<file path="config.mk">
export PLATFORM = ihp-sg13g2
export DESIGN_NAME = l2_cache_ctrl
export DESIGN_NICKNAME = d
export VERILOG_FILES = /design/src/rtl/l2_cache_ctrl.sv
export SDC_FILE = /design/constraint.sdc
export NUM_CORES = 2
export LEC_CHECK = 0
export ABC_AREA = 1
export BUFFER_PORTS_ARGS = -buffer_cell sg13g2_buf_2
export CORE_ASPECT_RATIO = 1.5
export CORE_MARGIN = 30
export CORE_UTILIZATION = 60
export DETAILED_ROUTE_END_ITERATION = 16
export PLACE_DENSITY_LB_ADDON = 0.1
export SYNTH_ARGS = -nofsm -noshare
export SYNTH_HDL_FRONTEND = slang
export SYNTH_SLANG_ARGS = --single-unit
</file>
<file path="constraint.sdc">
create_clock -name i_clk -period 16.41 [get_ports i_clk]
set_input_delay 3.282 -clock i_clk [delete_from_list [all_inputs] [get_ports i_clk]]
set_output_delay 3.282 -clock i_clk [all_outputs]
set_load 0.02 [all_outputs]
</file>
<file path="src/rtl/l2_cache_ctrl.sv">
// Direct-mapped, write-back, write-allocate L2 cache controller with 256-bit lines.
// Sequences 1-cycle-latency tag/valid/dirty/data arrays through lookup, writeback, fill and re-lookup.
module l2_cache_ctrl #(
    parameter int S_INDEX  = 3,
    parameter int S_OFFSET = 5,
    parameter int S_TAG    = 32 - S_OFFSET - S_INDEX
) (
    input  logic         i_clk,
    input  logic         i_rst,
    input  logic         i_mem_read,
    input  logic         i_mem_write,
    input  logic [31:0]  i_mem_address,
    input  logic [255:0] i_mem_wdata,
    input  logic [31:0]  i_mem_byte_enable,
    output logic [255:0] o_mem_rdata,
    output logic         o_mem_resp,
    output logic         o_pmem_read,
    output logic         o_pmem_write,
    output logic [31:0]  o_pmem_address,
    output logic [255:0] o_pmem_wdata,
    input  logic [255:0] i_pmem_rdata,
    input  logic         i_pmem_resp
);
    localparam int LINES = 1 << S_INDEX;

    typedef enum logic [2:0] {
        ST_IDLE,
        ST_LOOKUP,
        ST_WRITEBACK,
        ST_FILL,
        ST_REREAD
    } state_t;

    state_t r_state;
    state_t w_next;

    logic [S_TAG-1:0]   r_tag;
    logic [S_INDEX-1:0] r_index;
    logic [255:0]       r_wdata;
    logic [31:0]        r_be;
    logic               r_is_write;

    logic [255:0]       r_data_arr [LINES];
    logic [S_TAG-1:0]   r_tag_arr  [LINES];
    logic [LINES-1:0]   r_valid;
    logic [LINES-1:0]   r_dirty;

    logic [255:0]       r_rd_data;
    logic [S_TAG-1:0]   r_rd_tag;
    logic               r_rd_valid;
    logic               r_rd_dirty;

    logic               w_req;
    logic [S_INDEX-1:0] w_req_index;
    logic [S_TAG-1:0]   w_req_tag;
    logic               w_rd_en;
    logic [S_INDEX-1:0] w_rd_index;
    logic               w_hit;
    logic               w_wr_hit;
    logic               w_fill_done;
    logic [255:0]       w_merged;
    logic               w_unused_offset;

    assign w_req           = i_mem_read | i_mem_write;
    assign w_req_index     = i_mem_address[S_OFFSET +: S_INDEX];
    assign w_req_tag       = i_mem_address[31 -: S_TAG];
    assign w_unused_offset = ^i_mem_address[S_OFFSET-1:0];

    assign w_rd_en     = ((r_state == ST_IDLE) && w_req) || (r_state == ST_REREAD);
    assign w_rd_index  = (r_state == ST_IDLE) ? w_req_index : r_index;
    assign w_hit       = r_rd_valid && (r_rd_tag == r_tag);
    assign w_wr_hit    = (r_state == ST_LOOKUP) && w_hit && r_is_write;
    assign w_fill_done = (r_state == ST_FILL) && i_pmem_resp;

    always_ff @(posedge i_clk or posedge i_rst) begin
        if (i_rst) r_state <= ST_IDLE;
        else       r_state <= w_next;
    end

    always_comb begin
        w_next = r_state;
        case (r_state)
            ST_IDLE:      if (w_req) w_next = ST_LOOKUP;
            ST_LOOKUP: begin
                if (w_hit)                         w_next = ST_IDLE;
                else if (r_rd_valid && r_rd_dirty) w_next = ST_WRITEBACK;
                else                               w_next = ST_FILL;
            end
            ST_WRITEBACK: if (i_pmem_resp) w_next = ST_FILL;
            ST_FILL:      if (i_pmem_resp) w_next = ST_REREAD;
            ST_REREAD:    w_next = ST_LOOKUP;
            default:      w_next = ST_IDLE;
        endcase
    end

    // Moore outputs: driven only by state, latched request and registered array outputs.
    always_comb begin
        o_mem_resp     = 1'b0;
        o_mem_rdata    = '0;
        o_pmem_read    = 1'b0;
        o_pmem_write   = 1'b0;
        o_pmem_address = '0;
        o_pmem_wdata   = '0;
        case (r_state)
            ST_LOOKUP: begin
                o_mem_resp = w_hit;
                if (w_hit) o_mem_rdata = r_rd_data;
            end
            ST_WRITEBACK: begin
                o_pmem_write   = 1'b1;
                o_pmem_address = {r_rd_tag, r_index, {S_OFFSET{1'b0}}};
                o_pmem_wdata   = r_rd_data;
            end
            ST_FILL: begin
                o_pmem_read    = 1'b1;
                o_pmem_address = {r_tag, r_index, {S_OFFSET{1'b0}}};
            end
            default: ;
        endcase
    end

    always_ff @(posedge i_clk or posedge i_rst) begin
        if (i_rst) begin
            r_tag      <= '0;
            r_index    <= '0;
            r_wdata    <= '0;
            r_be       <= '0;
            r_is_write <= 1'b0;
        end else if (r_state == ST_IDLE && w_req) begin
            r_tag      <= w_req_tag;
            r_index    <= w_req_index;
            r_wdata    <= i_mem_wdata;
            r_be       <= i_mem_byte_enable;
            r_is_write <= i_mem_write;
        end
    end

    always_comb begin
        w_merged = r_rd_data;
        for (int i = 0; i < 32; i++) begin
            if (r_be[i]) w_merged[8*i +: 8] = r_wdata[8*i +: 8];
        end
    end

    always_ff @(posedge i_clk or posedge i_rst) begin
        if (i_rst) begin
            r_valid    <= '0;
            r_dirty    <= '0;
            r_rd_valid <= 1'b0;
            r_rd_dirty <= 1'b0;
        end else begin
            if (w_fill_done) begin
                r_valid[r_index] <= 1'b1;
                r_dirty[r_index] <= 1'b0;
            end else if (w_wr_hit) begin
                r_dirty[r_index] <= 1'b1;
            end
            if (w_rd_en) begin
                r_rd_valid <= r_valid[w_rd_index];
                r_rd_dirty <= r_dirty[w_rd_index];
            end
        end
    end

    // Tag and data contents are deliberately not reset; valid bits gate their use.
    always_ff @(posedge i_clk) begin
        if (w_fill_done) begin
            r_data_arr[r_index] <= i_pmem_rdata;
            r_tag_arr[r_index]  <= r_tag;
        end else if (w_wr_hit) begin
            r_data_arr[r_index] <= w_merged;
        end
        if (w_rd_en) begin
            r_rd_data <= r_data_arr[w_rd_index];
            r_rd_tag  <= r_tag_arr[w_rd_index];
        end
    end

endmodule
</file>
==> summary by stage <==
Yosys
The number of warning messages in the yosys log is 1. The mean instance size in the synthesized netlist is 16.5 um^2. Multiplexer cells account for 1.73% of the synthesized area. Of the total synthesized cell area, the portion taken by AND, OR, NAND and NOR gates is 28.6%.

The area fraction in compound gates after synthesis is 9.59%. Summing the sequential cell areas from Yosys gives 46.1% of the chip area. The total standard cell area after synthesis is 304000 um^2. After Yosys synthesis, XOR and XNOR cells account for 0.0382% of the synthesized area.

The instance count of the mapped netlist is 18400. The count of distinct cell types in the synthesized netlist is 30. In this run, synthesis produced a sequential element count of 2857. The combinational family with the most area after synthesis is simple AND/OR/NAND/NOR gates.

Place
OpenSTA, run right after detailed placement, puts the worst setup slack at 8510 ps. The detailed placement HPWL is 557000 um. The congestion estimate from routability-driven global placement came to 0.573. The count of input and output buffers is 1117.

Layout
Relative to the synthesized area, the layout overhead comes to 10.1%. The final layout contains 23500 nets. The core utilization of the finished layout is 66.3%. The fill cell instance count of the final layout is 25700. The share of final-layout standard cells stronger than drive strength 1 is 27.0%.

Worst setup path
The kind of end point of the critical path is an output port. The largest fanout on the critical path is 9. Measured in cells, the most critical reg-to-reg path has a length of 15. The largest single stage delay on the critical path is 1140 ps. The setup path with the least slack is of type reg2out. The worst flop-to-flop path startpoint is r_state[0].

STA puts the critical path data required time at 13130 ps. The worst register-to-register path ends at r_data_arr[0][167]. The critical path goes through inv_1 > nor3_1 > nand2_1 > buf_1 > buf_1 > buf_1 > buf_1 > buf_1 > buf_1 > buf_1 > buf_1 > buf_1 > nor2_1 > buf_2. Counting stages on the worst path, the most repeated cell is sg13g2_buf_1. The cell with the biggest individual delay on the critical path is sg13g2_nand2_1.

At the worst endpoint, the arrival time is 4840 ps. Across all register-to-register paths, the minimum setup slack is 11000 ps. The sort of element at the start of the critical path is a register.

Min path
The worst hold path was traced through 2 stages. The worst min-delay path class is reg2reg. The worst hold endpoint is r_tag_arr[1][0].

The worst hold path begins at r_tag_arr[1][0].

Power
The share of total power dissipated in combinational logic is 30.9%. Of the total power, the share spent switching nets is 30.5%. The power density of the placed cells is 90.8 nW/um^2. Of the total power, registers draw 48.6%. For this design the total switching power over the nets is 0.00927 W. Cell internal power was estimated by the tool at 0.0211 W. The worst-case vdd ir drop is 5.16 mV. Of the total power, the clock network draws 20.5%. The leakage dissipation is 12600 nW. Overall power consumption after layout is estimated at 0.0304 W.

Timing
The setup TNS is 0 ps. The worst relative slew slack is 49.2%. The final setup slack of the worst path is 8290 ps.

Setup repair after global routing left no endpoint under its margin. The smallest clock period supported by the final layout is computed as 8120 ps. Between clock sinks in the finished design, the worst skew comes to 16.5 ps.

The final count of negative-setup-slack endpoints is 0. The number of hold violations in the final report came to 0. For the pin with the worst max-slew slack, the measured transition is 1270 ps. Timing would allow up to 0.123 GHz.

The final count of pins violating max slew is 0. The final critical path takes up 49.5% of the cycle. The number of max-fanout violations in the final report is 3.

Clock tree
The number of gates resized after CTS was 0. CTS placed an instance of sg13g2_buf_16 at the clock tree root. Buffers inserted to repair hold after CTS numbered 0. Counting every sink on the clock net gives 2857. Once the clock tree was built, the setup fixing pass inserted 0 buffers. After clock tree synthesis, the clock-pin slew on the worst setup and hold paths is 20 ps. The TritonCTS clock tree is built.

In this run, CTS created clock tree buffers numbering 431. At the later pin of the worst-skew pair, clock insertion delay measures 470 ps. The deepest clock path buffer count is 4. The H-tree depth is 6.

Floorplan
Tap insertion was completed with 0 tapcells. The height of the die is 931 um. For this design the top-level I/O count stands at 1128. The area of the core is 505000 um^2.

The number of cell rows is 230. The overall die area is 597000 um^2. Measured along the x axis, the die boundary spans 641 um. The starting density of the core is 60.2%.

Run status
The flow ran to the end, but the final reports show violations. The checks that failed: max-fanout violations.

Detailed routing
After detailed routing, the number of remaining DRC violations is 0. The amount of wire on Metal3 after detailed routing is 293000 um. In the routed layout, each cell is associated on average with a via count of 5.86.

Dividing the detail-routed wire length by the instance count gives 30.3 um. Wires add up to 695000 um. The detailed router finished its first iteration with 8280 violations. The residual antenna-violating net count after detailed routing is 0. The Metal2 wire length is 371000 um. In the detailed route, the total length drawn on Metal4 is 31400 um. Before antenna repair, the detailed router went through 5 iterations. The vias after detailed routing is 134000.

Global routing
The total grt overflow is 0. The number of global-route vias before repair is 133000. The largest net degree at the start of global routing is 9. Global routing used 14.4% of the available tracks across all layers.

The initial antenna violation count is 7. The first global-routing pass estimated 1020000 um of wire.

Flow run
Across the run, the number of max-cap violations was 0.
==> metrics by stage <==
stage	instances	hold slack (ps)	cell area [um^2]
floorplan	20900	263	322000
global placement	22500	273	314000
detailed placement	22500	276	314000
CTS	22900	284	334000
global route	22900	299	334000
finish	22900	287	334000
==> state kept, by name, indices dropped and copies added, names as in the netlist <==
name        cells
r_is_write      1
r_wdata       256
r_tag_arr     192
r_state         3
r_rd_dirty      1
r_rd_valid      1
r_rd_tag       24
r_index         3
r_valid         8
r_rd_data     256
r_be           32
r_tag          24
r_dirty         8
r_data_arr   2048
==> kinds of logic after synthesis <==
group / after synthesis
AOI/OAI and AO/OA: 3177
xor gates and xnor gates: 8
buffers and inverters: 3207
DFF: 2857
muxes: 289
other: 2
and+or+nand+nor: 8886
==> power groups by stage <==
stage / sequential [W] / clock [W] / combinational, W
floorplan: 0.0144 / 0 / 0.00752
global placement: 0.0147 / 0 / 0.00906
detailed placement: 0.0148 / 0 / 0.00926
CTS: 0.0147 / 0.00621 / 0.00933
global route: 0.0150 / 0.00645 / 0.0104
finish: 0.0148 / 0.00623 / 0.00938
==> cells in the mapped netlist <==
library cell	instances	share of area (%)
sg13g2_inv_2	19	0.045
sg13g2_nor2b_2	1	0.0042
sg13g2_nor2_1	631	1.5
sg13g2_nand4_1	264	0.95
sg13g2_nor3_2	1	0.0054
sg13g2_nor3_1	11	0.033
sg13g2_a22oi_1	175	0.62
sg13g2_xor2_1	4	0.019
sg13g2_buf_4	347	1.7
sg13g2_nand2b_1	23	0.069
sg13g2_nand2_1	814	1.9
sg13g2_buf_8	418	3.2
sg13g2_a21oi_1	1442	4.3
sg13g2_buf_1	247	0.59
sg13g2_buf_16	291	4.3
sg13g2_nor2b_1	1	0.0030
sg13g2_buf_2	584	1.7
sg13g2_nand2b_2	1	0.0048
sg13g2_inv_8	1	0.0060
sg13g2_tielo	1	0.0024
sg13g2_inv_4	20	0.072
sg13g2_inv_1	1280	2.3
sg13g2_nor2_2	30	0.11
sg13g2_mux2_1	289	1.7
sg13g2_o21ai_1	1560	4.7
sg13g2_tiehi	1	0.0024
sg13g2_nand2_2	4541	16
sg13g2_dfrbpq_1	2857	46
sg13g2_nand3_1	2568	7.7
sg13g2_xnor2_1	4	0.019
==> cell usage in the layout (no fill, tap or decap), types with 30 or more instances in the layout <==
cell	count
sg13g2_a21oi_1	1442
sg13g2_a22oi_1	175
sg13g2_buf_1	2274
sg13g2_buf_16	458
sg13g2_buf_2	1117
sg13g2_dfrbpq_1	2857
sg13g2_inv_1	1281
sg13g2_mux2_1	289
sg13g2_nand2_1	814
sg13g2_nand2_2	4541
sg13g2_nand3_1	2568
sg13g2_nand4_1	264
sg13g2_nor2_1	631
sg13g2_nor2_2	30
sg13g2_o21ai_1	1560
sg13g2_tiehi	2520
==> worst max-delay path by stage <==
stage | from | to | cells after the start
after floorplan | i_rst | r_be[0] | 1
after global placement | r_state[0] | o_mem_rdata[68] | 14
after detailed placement | r_state[0] | o_mem_rdata[70] | 14
after CTS | r_state[0] | o_mem_rdata[70] | 14
after global routing | r_state[0] | o_mem_rdata[73] | 14
final | r_state[0] | o_mem_rdata[70] | 14
==> layer usage <==
metal | vias up | GRT usage, % | share of wire [%]
Metal1 | 68700 | - | -
Metal2 | 61600 | 36.2 | 53
Metal3 | 3879 | 22.2 | 42
Metal4 | 65 | 0.480 | 4.5
Metal5 | - | 0.00446 | 0.059
==> layout make-up <==
cell class | instances | area, um^2 | share of cell area [%]
tie cells | 2525 | 18300 | 5.48
inverters | 1320 | 7340 | 2.20
clock buffers | 458 | 20800 | 6.21
flip-flops and latches | 2857 | 140000 | 41.9
diodes | 10 | 54.4 | 0.0163
clock inverters | 1 | 5.44 | 0.00163
repair buffers | 3391 | 26600 | 7.97
multi-input cells | 12400 | 121000 | 36.3
==> critical path: cells and delay by family (launching register included) <==
family                 cells  cell delay (ps)
buffers and inverters     11             2110
and+or+nand+nor            3             2020
DFF                        1              220
(Power assumes the default switching activity.)
